## src/rtl/pulse_stretcher_pkg.sv

```systemverilog
// Shared types and elaboration helpers for the pulse stretcher.
package pulse_stretcher_pkg;

  typedef enum logic [1:0] {
    IDLE = 2'd0,
    ON   = 2'd1,
    GAP  = 2'd2
  } state_e;

  function automatic int max_int(input int a, input int b);
    return (a > b) ? a : b;
  endfunction

  // Timer must hold max(ON,GAP)-1; never narrower than one bit.
  function automatic int timer_width(input int on_cycles, input int gap_cycles);
    int m;
    m = max_int(on_cycles, gap_cycles);
    return (m < 2) ? 1 : $clog2(m);
  endfunction

endpackage

```

## src/rtl/stretch_timer.sv

```systemverilog
// Loadable down-counter that parks at zero and flags when it gets there.
module stretch_timer #(
  parameter int WIDTH = 4
) (
  input  logic             clk,
  input  logic             rst,
  input  logic             load,
  input  logic [WIDTH-1:0] load_value,
  output logic             zero
);

  logic [WIDTH-1:0] count_q;
  logic [WIDTH-1:0] count_d;

  // Load wins over counting; the count stops at zero instead of wrapping.
  always_comb begin
    count_d = count_q;
    if (load) begin
      count_d = load_value;
    end else if (count_q != '0) begin
      count_d = count_q - WIDTH'(1);
    end
  end

  // Counter register, cleared by the active-low asynchronous reset.
  always_ff @(posedge clk or negedge rst) begin
    if (!rst) begin
      count_q <= '0;
    end else begin
      count_q <= count_d;
    end
  end

  assign zero = (count_q == '0);

endmodule

```

## src/rtl/pulse_stretcher.sv

```systemverilog
// Turns one-cycle event strobes into ON/GAP LED flashes, queueing events that
// arrive while a flash is running and replaying them back-to-back.
module pulse_stretcher
  import pulse_stretcher_pkg::*;
#(
  parameter  int ON_CYCLES  = 10_000_000,
  parameter  int GAP_CYCLES = 5_000_000,
  parameter  int QUEUE_MAX  = 15,
  localparam int PW         = $clog2(QUEUE_MAX + 1)
) (
  input  logic          clk,
  input  logic          rst,
  input  logic          pulse_in,
  output logic          led_out,
  output logic          busy,
  output logic [PW-1:0] pending,
  output logic          overflow
);

  localparam int            TW       = timer_width(ON_CYCLES, GAP_CYCLES);
  localparam logic [TW-1:0] ON_LOAD  = TW'(ON_CYCLES - 1);
  localparam logic [TW-1:0] GAP_LOAD = TW'(GAP_CYCLES - 1);
  localparam logic [PW-1:0] PEND_MAX = PW'(QUEUE_MAX);

  state_e        state_q;
  state_e        state_d;
  logic          led_q;
  logic          led_d;
  logic          busy_q;
  logic          busy_d;
  logic [PW-1:0] pending_q;
  logic [PW-1:0] pending_d;
  logic          overflow_q;
  logic          overflow_d;

  logic          timer_load;
  logic [TW-1:0] timer_load_value;
  logic          timer_zero;
  logic          start_direct;
  logic          dequeue;
  logic          queue_event;

  stretch_timer #(
    .WIDTH (TW)
  ) u_timer (
    .clk        (clk),
    .rst        (rst),
    .load       (timer_load),
    .load_value (timer_load_value),
    .zero       (timer_zero)
  );

  // Next-state: a flash starts either from the queue or by consuming the
  // incoming strobe directly; the timer is reloaded on every phase change.
  always_comb begin
    state_d          = state_q;
    timer_load       = 1'b0;
    timer_load_value = ON_LOAD;
    start_direct     = 1'b0;
    dequeue          = 1'b0;
    unique case (state_q)
      IDLE: begin
        if (pulse_in) begin
          state_d      = ON;
          timer_load   = 1'b1;
          start_direct = 1'b1;
        end
      end
      ON: begin
        if (timer_zero) begin
          state_d          = GAP;
          timer_load       = 1'b1;
          timer_load_value = GAP_LOAD;
        end
      end
      GAP: begin
        if (timer_zero) begin
          if (pending_q != '0) begin
            state_d    = ON;
            timer_load = 1'b1;
            dequeue    = 1'b1;
          end else if (pulse_in) begin
            state_d      = ON;
            timer_load   = 1'b1;
            start_direct = 1'b1;
          end else begin
            state_d = IDLE;
          end
        end
      end
      default: begin
        state_d = IDLE;
      end
    endcase
  end

  // Saturating event queue: a simultaneous enqueue and dequeue cancel out,
  // so a full queue only overflows when nothing is leaving it.
  always_comb begin
    queue_event = pulse_in && !start_direct;
    pending_d   = pending_q;
    overflow_d  = 1'b0;
    if (queue_event && dequeue) begin
      pending_d = pending_q;
    end else if (queue_event) begin
      if (pending_q < PEND_MAX) begin
        pending_d = pending_q + PW'(1);
      end else begin
        overflow_d = 1'b1;
      end
    end else if (dequeue) begin
      pending_d = pending_q - PW'(1);
    end
  end

  // Outputs follow the next state so they line up with the state register.
  always_comb begin
    led_d  = (state_d == ON);
    busy_d = (state_d != IDLE);
  end

  // State and registered outputs; reset aborts any flash and drops the queue.
  always_ff @(posedge clk or negedge rst) begin
    if (!rst) begin
      state_q    <= IDLE;
      led_q      <= 1'b0;
      busy_q     <= 1'b0;
      pending_q  <= '0;
      overflow_q <= 1'b0;
    end else begin
      state_q    <= state_d;
      led_q      <= led_d;
      busy_q     <= busy_d;
      pending_q  <= pending_d;
      overflow_q <= overflow_d;
    end
  end

  assign led_out  = led_q;
  assign busy     = busy_q;
  assign pending  = pending_q;
  assign overflow = overflow_q;

endmodule

```

## config.mk

```make
export PLATFORM = ihp-sg13g2
export DESIGN_NAME = pulse_stretcher
export DESIGN_NICKNAME = d
export VERILOG_FILES = /design/src/rtl/pulse_stretcher_pkg.sv /design/src/rtl/stretch_timer.sv /design/src/rtl/pulse_stretcher.sv
export SDC_FILE = /design/constraint.sdc
export NUM_CORES = 1
export LEC_CHECK = 0
export BUFFER_PORTS_ARGS = -buffer_cell sg13g2_buf_4
export CAP_MARGIN = 20
export CORE_MARGIN = 22
export CORE_UTILIZATION = 59
export CTS_CLUSTER_SIZE = 4
export DETAILED_ROUTE_END_ITERATION = 10
export PLACE_DENSITY = 0.8
export SYNTH_ARGS = -nofsm -noshare
export SYNTH_HDL_FRONTEND = slang
export SYNTH_SLANG_ARGS = --single-unit
```

## constraint.sdc

```tcl
create_clock -name clk -period 1.61 [get_ports clk]
set_input_delay 0.2415 -clock clk [delete_from_list [all_inputs] [get_ports clk]]
set_output_delay 0.2415 -clock clk [all_outputs]
set_load 0.01 [all_outputs]
```

==> results.txt, run 1 <==
The run finished with clean final reports. Setup violations remaining at the end of the flow were counted as 0. The synthesized flop and latch total is 32.

The count of inserted tapcells is 0. The power after layout is 2.09 mW. The boundary pin count came out at 10. The overall routing resource usage is 0.0570. The portion of the clock cycle consumed by the worst path in the final layout is 0.935. The number of placement rows came out at 19.

The number of sinks driven by the clock tree came out at 32. The via count came out at about 1500. The setup slack of the critical path after layout is 0.104 ns.

The number of instances in the synthesized netlist came out at 192. The die is 117 um wide. The worst clock skew is 0.00450 ns. The time the final worst path needs with I/O delays and setup is around 1.5 ns.

TritonCTS built the clock tree. For this design the ratio of total power to cell area is 598 mW/mm^2. The number of max-fanout violations in the final report came out at 0. The routed wire length is 5290 um. OpenSTA, run right after detailed placement, puts the worst setup slack at 0.110 ns. The synthesis-to-layout area growth came out at 11.0%. The transition time at the pin with the least slew margin is 0.342 ns. The routed via count divided by cell count is 6.64. The worst setup path is launched from a flop. The synthesized netlist net count is 195. The data required time of the critical path came out at 1.72 ns. The final total negative setup slack came out at 0 ns. The worst-case headroom to the max-slew limit is 0.864. The arrival time reported for the critical path endpoint is between 1.5 and 2 ns. The largest net degree at the start of global routing came out at 9. In this run the clock root is driven by a sg13g2_buf_4. The number of global-route vias before repair came out at 1411.

The average wire per cell in the routed design came out at 23.8 um. For this run, the number of Yosys warnings is 1. The aggregate global routing overflow is 0.

The most critical setup path has its startpoint at u_timer.count_q[1]. The height of the die is 117 um. The sequential area share after synthesis came out at 0.499. The worst IR drop on VDD is 0.00300 V. The max-slew violation count came out at 0. For this run, the detailed router's first-pass iteration total came to 4. The count of buffers added on input and output ports is 9. The number of hold violations in the final report was 0.

The DRC marker count from the first detailed-route iteration came out at between 80 and 90. The tightest min-delay check is of the in -> async type. The endpoint identified for the worst register-to-register timing path is u_timer.count_q[11]. The maximum clock frequency came out at 0.664 GHz. The netlist area before placement is ~0.0031 mm^2.

Among all cell types in the netlist, the one instantiated most often is sg13g2_dfrbpq_1. The HPWL after detailed placement is 4080 um. The worst register-to-register path begins at u_timer.count_q[1]. After synthesis, the cell types taking the most area are sg13g2_dfrbpq_1, sg13g2_o21ai_1, sg13g2_a21oi_1, sg13g2_nor2_1, sg13g2_xor2_1.

The routability-driven placement congestion ratio came out at 0.487. The post-synthesis area per instance is 16.4 um^2. After synthesis, the most frequently instantiated cells are sg13g2_dfrbpq_1, sg13g2_o21ai_1, sg13g2_a21oi_1, sg13g2_nor2_1, sg13g2_nand2_1.

The net count of the finished layout came out at about 230. The static power due to leakage is 125 nW. The critical path is of the reg -> reg type.

The area of the core is 0.00521 mm^2. The largest driver fanout on the critical path came out at 6. The number of cells traversed by the worst register-to-register path is 6. The initial utilization of the core area, before any placement, comes to 0.604. The primary flip-flop cell chosen by synthesis mapping is sg13g2_dfrbpq_1. The wire length of the first global-routing pass came out at 8440 um.

The number of buffers between clock root and the deepest sink came out at 2. Setup repair after global routing left no endpoint under its margin. The clock input transition at the sequential cells of the worst setup and hold paths is 0.04 ns.

The die covers 0.0137 mm^2. The number of antenna violations at the first check in global routing is 0. The remaining antenna violation count after routing is 0. The worst register-to-register path has a setup slack of 0.10 ns.

The number of buffers created by CTS is 9. Clock latency on the worst-skew pair, taken at its later pin, is approximately 0.22 ns. The number of design rule violations left after detail routing is 0. Summed over all instances, the cell type with the most area after synthesis is sg13g2_dfrbpq_1. The critical path ends at u_timer.count_q[11]. The worst setup path is captured at a flop. Across the run, the number of max-cap violations was 0. The CTS H-tree depth is 3. The antenna diode count is 0.

The ratio of cells with drive above 1 in the final layout is 0.113. Counting distinct cell types in the post-synthesis netlist gives 30. The fraction of post-synthesis cell area in the top cell type by area came out at 0.499.
-- layout make-up --
type,instances,area (um^2)
Fill cell,256,1720
Clock buffer,9,131
Inverter,6,32.7
Multi-Input combinational cell,147,1490
Sequential cell,32,1570
Timing Repair Buffer,28,269
-- power by group --
part / switching (mW) / internal [mW] / total, mW
Sequential: 0.118 / 1.26 / 1.38
Combinational: 0.147 / 0.181 / 0.328
Clock: 0.171 / 0.204 / 0.375
-- state kept, by name (all words and copies together), names as in the netlist --
name             count
u_timer.count_q     24
pending              4
busy                 1
led_out              1
overflow             1
state_q              1
-- metrics by stage --
step / instances / instance area (um^2) / util / hold slack, ns
after floorplan: 192 / 3140 / - / 0.275
after global placement: 213 / 3360 / 0.645 / 0.297
after detailed placement: 213 / 3360 / 0.645 / 0.307
after CTS: 222 / 3490 / 0.670 / 0.222
after global routing: 222 / 3490 / 0.670 / 0.216
final: 222 / 3490 / 0.670 / 0.232
-- worst min path at each step --
stage,startpoint,to,slack (ns),cells past startpoint
after floorplan,u_timer.count_q[8],u_timer.count_q[8],0.27,1
after global placement,pending[3],pending[3],0.30,1
after detailed placement,u_timer.count_q[21],u_timer.count_q[21],0.31,2
after CTS,rst,u_timer.count_q[14],0.22,1
after global routing,rst,u_timer.count_q[14],0.22,1
final,rst,u_timer.count_q[14],0.23,1
-- placed cells by master, fill, tap and decap left out, types with 3 or more instances in the layout --
cell             Yosys  routed
sg13g2_a21oi_1      16      16
sg13g2_and2_1        9       9
sg13g2_buf_1         5      19
sg13g2_buf_4         0      18
sg13g2_dfrbpq_1     32      32
sg13g2_inv_1         6       6
sg13g2_mux2_1        3       3
sg13g2_nand2_1      14      14
sg13g2_nand2b_1      5       5
sg13g2_nand3_1       9       9
sg13g2_nand3b_1      4       4
sg13g2_nor2_1       16      16
sg13g2_nor2b_1       3       3
sg13g2_nor3_1        9       9
sg13g2_nor4_1        3       3
sg13g2_nor4_2        3       3
sg13g2_o21ai_1      25      25
sg13g2_xor2_1        8       8
-- worst max-delay path, cell delays in order, from the launching register on --
cell	delay (ns)
sg13g2_dfrbpq_1	0.22
sg13g2_nor4_2	0.27
sg13g2_and4_2	0.27
sg13g2_a21oi_1	0.12
sg13g2_or3_1	0.26
sg13g2_buf_1	0.15
sg13g2_and2_1	0.09
-- kinds of logic (layout without fill, tap and decap cells) --
family                 count (synthesis)  in the layout  synth area share
flip-flops                            32             32             0.499
AND/OR/NAND/NOR                       89             89             0.275
multiplexers                           3              3            0.0173
XOR/XNOR                              10             10            0.0462
AO/OA/AOI/OAI                         45             45             0.136
buffers and inverters                 13             43            0.0277
-- what timing repair did --
item	in CTS	in global routing
hold buffers	0	0
setup endpoints to repair	0	1
setup buffers	0	0
resized for setup	0	0
-- routing by layer --
| layer | share of wire | track usage | wire length [um] | vias to the layer above |
|---|---|---|---|---|
| Metal5 | 0 | 0 | 0 | - |
| Metal4 | 0.034 | 0.00174 | 178 | 0 |
| Metal3 | 0.43 | 0.0872 | 2300 | 40 |
| Metal2 | 0.53 | 0.147 | 2820 | 670 |
| Metal1 | - | - | - | 764 |
Power figures use the tool's default switching activity.
==> run 2, diff against run 1 <==
Settings changed: PLACE_DENSITY 0.8 to default, PLACE_DENSITY_LB_ADDON from default to 0.1.
==> run 2 against run 1 <==
Non-clock buffer count increased by 1. Final area rose by 0.57%. Utilization grew 0.38 points. Die area unchanged. Combinational power barely moved. Clock-buffer cell count did not move. Clock power about the same. Critical endpoint is now u_timer.count_q[21]. Highest routed layer unchanged.
==> results.txt, run 2 (same netlist as run 1, synthesis figures left out) <==
The flow ran to the end, and the final reports show no timing, DRC or antenna violations. The number of max-fanout violations in the final report came out at 0 (unchanged). The area of the core came out at 0.00521 mm^2 (unchanged).

The tree is rooted in a sg13g2_buf_4. The maximum clock frequency came out at 0.674 GHz (+1.4%). The final number of setup-violating endpoints came out at 0 (unchanged). Leaving out fill and tap cells, the most frequent cell in the layout is sg13g2_dfrbpq_1.

The number of hold violations in the final report was 0 (unchanged). The area of the die is 0.0137 mm^2 (unchanged). The post-route cell area came out at 0.00351 mm^2 (+0.57%).

The count of inserted tapcells came out at 0 (unchanged). The number of buffers between clock root and the deepest sink is 2 (unchanged). The critical path is of the reg -> reg type. The wire length of the first global-routing pass is 9160 um (+8.5%). The number of buffers created by CTS was 9 (unchanged). By instance count, the cell type seen most on the critical path is sg13g2_buf_1. The average wire per cell in the routed design is 24.6 um (+3.2%). The transition time at the pin with the least slew margin came out at 0.321 ns (-0.0212 ns). The largest net degree at the start of global routing is 9 (unchanged). The net count of the finished layout came out at 228 (+0.44%).

The global-route Metal2 utilization came out at 0.159 (+0.0122). The longest individual stage delay on the worst path came out at 0.27 ns (about the same). The clock input transition at the sequential cells of the worst setup and hold paths came to 0.04 ns (about the same). The effective utilization at floorplan is 0.604 (unchanged).

The power per standard cell area was 594 mW/mm^2 (-0.64%). The time the final worst path needs with I/O delays and setup is 1.48 ns (-0.0208 ns). Among cell families on the critical path, the largest total delay comes from simple AND/OR/NAND/NOR gates. The critical path goes through nor4_1 > and4_1 > nand2_2 > buf_1 > buf_1 > nand3b_1 > nand3_1 > o21ai_1.

The global routing stage identified its most utilized layer as Metal2. The final total negative setup slack is 0 ns (unchanged). The routed via count divided by cell count is 6.70 (+0.83%).

The number of placement rows is 19 (unchanged). The number of antenna violations at the first check in global routing came out at 0 (unchanged). The DRC marker count from the first detailed-route iteration is 120 (+36%). The number of sinks driven by the clock tree came to 32 (unchanged). The number of flip-flops in the largest register is 24 (unchanged). The routability-driven placement congestion ratio came out at 0.486 (-0.12%). The overall die width came out at 117 um (unchanged). The arrival time reported for the critical path endpoint came to 1.57 ns (-0.04 ns). The global routing Metal3 resource utilization was 0.0929 (+0.00571). The via count came out at 1493 (+1.3%). The largest driver fanout on the critical path came out at 8 (+2).

The number of design rule violations left after detail routing came out at 0 (unchanged). The number of maximum-capacitance constraint violations is 0 (unchanged). The largest individual stage delay along the critical path comes from the cell sg13g2_and4_1.

STA classifies the critical path startpoint as a flop. The insertion delay of the later-clocked pin in the worst-skew pair came out at 0.22 ns (about the same). The first-pass iteration count of the detailed router came out at 4 (unchanged). The antenna diode count came out at 0 (unchanged). The HPWL after detailed placement is 4210 um (+3.1%). Setup repair after global routing left no endpoint under its margin. The footprint of the flip-flops and latches was 0.00157 mm^2 (unchanged). The number of global-route vias before repair came out at 1521 (+7.8%). The worst IR drop on VDD is 0.00648 V (+120%). The aggregate global routing overflow came to 0 (unchanged). The portion of the clock cycle consumed by the worst path in the final layout is 0.922 (-0.0129). The Metal4 track demand over resource was 0 (-0.00174).

The multi-input logic area is 0.00149 mm^2 (+0.24%). TritonCTS built the clock tree. The height of the die was 117 um (unchanged). The combined buffer and inverter count along the critical path came out at 2 (+1). The worst clock skew came out at 0.00498 ns (+0.000485 ns). Compared with the post-synthesis result, the final layout area differs by 11.6%. The max-slew violation count is 0 (unchanged). The remaining antenna violation count after routing is 0 (unchanged).

The ratio of cells with drive above 1 in the final layout came to 0.126 (+0.0129). The placement-stage cell area was 0.00337 mm^2 (+0.49%). The layout filler cell count is 251 (-2.0%).

The CTS H-tree depth came out at 3 (unchanged). The number of I/O port buffers came out at 9 (unchanged). Ranked by flip-flop count, first place goes to u_timer.count_q.

The data required time of the critical path is 1.70 ns (-0.02 ns). In the layout the commonest cells are sg13g2_dfrbpq_1, sg13g2_o21ai_1, sg13g2_buf_4, sg13g2_buf_1, sg13g2_a21oi_1. The static power due to leakage is 125 nW (-0.25%). The worst min-delay path class is in -> async.

STA classifies the critical path endpoint as a flop. The worst-case headroom to the max-slew limit came out at 0.872 (+0.00845). The boundary pin count was 10 (unchanged).

The buffer count from post-CTS setup fixing is 0 (unchanged). The overall routing resource usage came out at 0.0609 (+0.00388). The routed wire length came out at 5490 um (+3.7%).
run 2: changes by cell type in the layout (fill, tap and decap cells not counted), sizes merged:
cell | previous run | this run
buf | 37 | 38
run 2: layout make-up:
class                      count  share of cell area
sequential                    32               0.447
clock buffer                   9              0.0372
inverter                       6             0.00931
timing repair buffer          29              0.0812
multi-input combinational    147               0.426
run 2: report_power, final:
part           switching [mW]  internal [mW]  total, mW
clock network           0.173          0.204      0.377
logic                   0.146          0.183      0.329
registers               0.113           1.26       1.38
total                   0.432           1.65       2.08
run 2: path summary, 6_finish.rpt:
| kind | startpoint | to | slack (ns) | cells after the start |
|---|---|---|---|---|
| max | u_timer.count_q[14] | u_timer.count_q[21] | 0.13 | 8 |
| min | rst | u_timer.count_q[16] | 0.22 | 1 |
| max reg2reg | u_timer.count_q[14] | u_timer.count_q[21] | 0.13 | 8 |
| min reg2reg | u_timer.count_q[8] | u_timer.count_q[8] | 0.31 | 1 |
| max in group asynchronous | rst | u_timer.count_q[6] | 0.99 | 3 |
| min in group clk | u_timer.count_q[8] | u_timer.count_q[8] | 0.31 | 1 |
run 2: through the flow:
| step | power, mW | cells | utilization | setup slack [ns] | hold WS [ns] |
|---|---|---|---|---|---|
| floorplan | 1.57 | 192 | - | 0.298 | 0.275 |
| global placement | 1.70 | 214 | 0.648 | 0.112 | 0.300 |
| detailed placement | 1.72 | 214 | 0.648 | 0.0896 | 0.300 |
| CTS | 2.10 | 223 | 0.673 | 0.0770 | 0.206 |
| global route | 2.18 | 223 | 0.674 | 0.0118 | 0.197 |
| finish | 2.08 | 223 | 0.674 | 0.125 | 0.217 |
run 2: worst reg2reg max path, delay by kind of cell (launching register included):
family	cells	stage delay, ns
DFF	1	0.21
and+or+nand+nor	5	0.81
buffers and inverters	2	0.28
AOI/OAI and AO/OA	1	0.05
run 2: what timing repair did:
| action | CTS | global route |
|---|---|---|
| hold buffers | 0 | 0 |
| resized for setup | 0 | 1 |
| endpoints found under the setup margin | 0 | 1 |
run 2: metal layers:
layer / wire [um] / vias to the layer above
Metal3: 2390 / 39
Metal5: 0 / -
Metal4: 195 / 0
Metal2: 2900 / 687
Metal1: - / 767
==> run 3, diff against run 2 <==
Settings changed: GPL_TIMING_DRIVEN from default to 0.
==> run 3 against run 2 <==
First-iteration DRC count down 21%. Largest power group unchanged. Maximum frequency down 4.4%. Clock skew up 0.0067 ns. Clock power up 3%.
==> results.txt, run 3 (same netlist as run 1, synthesis figures left out) <==
The worst IR drop on VDD is 0.00376 V (-42%). In this run the most critical hold path is launched from pulse_in. The number of antenna violations at the first check in global routing came out at 0 (unchanged).

The worst-case headroom to the max-slew limit came out at 0.875 (+0.00287). In this run the worst hold path is classified as in -> reg. The number of hold violations in the final report is 0 (unchanged). The path with the worst hold slack has its endpoint at u_timer.count_q[5]. The power per standard cell area came out at 588 mW/mm^2 (-0.96%).

The number of sinks driven by the clock tree is 32 (unchanged). The worst setup path is launched from a flop. The number of I/O port buffers is 8 (-1). The worst clock skew is 0.0117 ns (+0.00675 ns). The power after layout is 2.11 mW (+1.0%).

The aggregate global routing overflow is 0 (unchanged). The boundary pin count is 10 (unchanged). The largest register by flop count is u_timer.count_q.

The DRC marker count from the first detailed-route iteration came out at 95 (-21%). The insertion delay of the later-clocked pin in the worst-skew pair came out at 0.23 ns (about the same). The critical path in this run is classified as reg -> reg. The net count of the finished layout came out at 236 (+3.5%).

The static power due to leakage was 119 nW (-5.0%). The placed instance count came out at 211 (-1.4%). The placement-stage cell area came out at 0.00334 mm^2 (-1.0%). The number of global-route vias before repair is 1468 (-3.5%). In this run the worst setup path begins at u_timer.count_q[8]. The combined buffer and inverter count along the critical path is 2 (unchanged). The first-pass iteration count of the detailed router is 4 (unchanged). The max-slew violation count came out at 0 (unchanged).

The largest individual stage delay along the critical path comes from the cell sg13g2_nor3_1. The largest driver fanout on the critical path came out at 8 (unchanged). Clock tree synthesis selected as its root buffer the cell sg13g2_buf_4. The number of max-fanout violations in the final report is 0 (unchanged). The arrival time reported for the critical path endpoint was 1.65 ns (+0.08 ns). The final number of setup-violating endpoints is 0 (unchanged).

The element type at the critical path end is a flop. The number of buffers created by CTS is 9 (unchanged). The number of standard cells in the final layout excluding fillers came to 231 (+3.6%). The flow ran to the end, and the final reports show no timing, DRC or antenna violations. The cell family contributing the most delay on the critical path is simple AND/OR/NAND/NOR gates. The overall routing resource usage came to 0.0584 (-0.00246). The hold slack came out at 0.276 ns (+0.0583 ns). The routability-driven placement congestion ratio is 0.486 (unchanged). The post-route cell area is 0.00358 mm^2 (+2.0%). The maximum clock frequency came out at 0.644 GHz (-4.4%). The portion of the clock cycle consumed by the worst path in the final layout is 0.965 (+0.0426). The area of the die came out at 0.0137 mm^2 (unchanged). The height of the die is 117 um (unchanged). The routed wire length came out at 5540 um (+0.97%). The effective utilization at floorplan is 0.604 (unchanged). The worst hold path passes through 3 cells. The transition time at the pin with the least slew margin came to 0.314 ns (-0.00720 ns). The routed via count divided by cell count is 6.61 (-1.2%).

The average wire per cell in the routed design came out at 24.0 um (-2.5%). The longest individual stage delay on the worst path came out at 0.28 ns (about the same). The number of maximum-capacitance constraint violations was 0 (unchanged). The final total negative setup slack came out at 0 ns (unchanged). The number of cells traversed by the worst register-to-register path was 8 (unchanged). The number of placement rows came out at 19 (unchanged). The overall die width came to 117 um (unchanged).

The HPWL after detailed placement is 4060 um (-3.5%). TritonCTS built the clock tree. The number of buffers between clock root and the deepest sink was 2 (unchanged).

The antenna diode count came to 0 (unchanged). The clock input transition at the sequential cells of the worst setup and hold paths came to 0.04 ns (about the same). The data required time of the critical path came out at 1.70 ns (about the same). The ratio of cells with drive above 1 in the final layout is 0.139 (+0.0130). The count of inserted tapcells came out at 0 (unchanged).

The wire length of the first global-routing pass is 8860 um (-3.3%). The area of the core was 0.00521 mm^2 (unchanged). The number of design rule violations left after detail routing is 0 (unchanged). The area growth from synthesis to layout is 13.8%.

The worst register-to-register path begins at u_timer.count_q[8]. The worst register-to-register path ends at busy. Leaving out fill and tap cells, the most frequent cell in the layout is sg13g2_dfrbpq_1.

The post-cts hold buffer count was 0 (unchanged). The via count came out at 1528 (+2.3%). The signal on the critical path passes through nor3_1 > and4_1 > nand2_2 > buf_1 > buf_1 > o21ai_1 > and2_1 > o21ai_1. The largest net degree at the start of global routing is 9 (unchanged). The remaining antenna violation count after routing is 0 (unchanged). The internal reg-to-reg setup slack is 0.06 ns (-0.07 ns). The time the final worst path needs with I/O delays and setup is 1.55 ns (+0.0685 ns). The CTS H-tree depth came out at 3 (unchanged). The top cell types in the final layout, fill and taps aside, are sg13g2_dfrbpq_1, sg13g2_o21ai_1, sg13g2_buf_1, sg13g2_buf_4, sg13g2_nor2_1.

The number of flip-flops in the largest register came out at 24 (unchanged).
## run 3: cell type report
| class | count | area, um^2 |
|---|---|---|
| flip-flops and latches | 32 | 1570 |
| fillers | 261 | 1630 |
| clock buffers | 9 | 131 |
| multi-input cells | 147 | 1510 |
| repair buffers | 30 | 281 |
| plain buffers | 7 | 54.4 |
| inverters | 6 | 32.7 |
## run 3: through the flow
step                      setup slack (ns)   util
after global routing               -0.0362  0.688
after floorplan                      0.298      -
after detailed placement          -0.00971  0.642
after global placement              0.0614  0.626
after CTS                          0.00651  0.670
final                               0.0568  0.688
## run 3: per-layer routing
layer / wire [um] / vias to the layer above / part of all wire / global-route usage
Metal5: 0 / - / 0 / 0
Metal4: 260 / 0 / 0.047 / 0.00174
Metal3: 2450 / 49 / 0.44 / 0.0949
Metal2: 2830 / 699 / 0.51 / 0.143
Metal1: - / 780 / - / -
## run 3: worst reg2reg max path: stages (launching register included)
cell and delay [ns]:
sg13g2_dfrbpq_1 0.20, sg13g2_nor3_1 0.28, sg13g2_and4_1 0.28, sg13g2_nand2_2 0.09, sg13g2_buf_1 0.12, sg13g2_buf_1 0.17
sg13g2_o21ai_1 0.12, sg13g2_and2_1 0.11, sg13g2_o21ai_1 0.06
## run 3: worst max path at each step
stage | end | slack [ns] | cells after the start
after floorplan | u_timer.count_q[22] | 0.30 | 7
after global placement | u_timer.count_q[11] | 0.06 | 6
after detailed placement | u_timer.count_q[11] | -0.01 | 6
after CTS | u_timer.count_q[22] | 0.007 | 8
after global routing | busy | -0.04 | 8
final | busy | 0.06 | 8
## run 3: what timing repair did
action / CTS / global route
pin swaps: 1 / 5
resized for setup: 1 / 3
setup buffers: 1 / 10
setup endpoints to repair: 2 / 18
endpoints found under the hold margin: 0 / 0
## run 3: where the power goes
group	total [mW]	switching (mW)	internal, mW
logic	0.347	0.154	0.193
clock network	0.389	0.185	0.204
registers	1.37	0.106	1.26
total	2.11	0.444	1.66
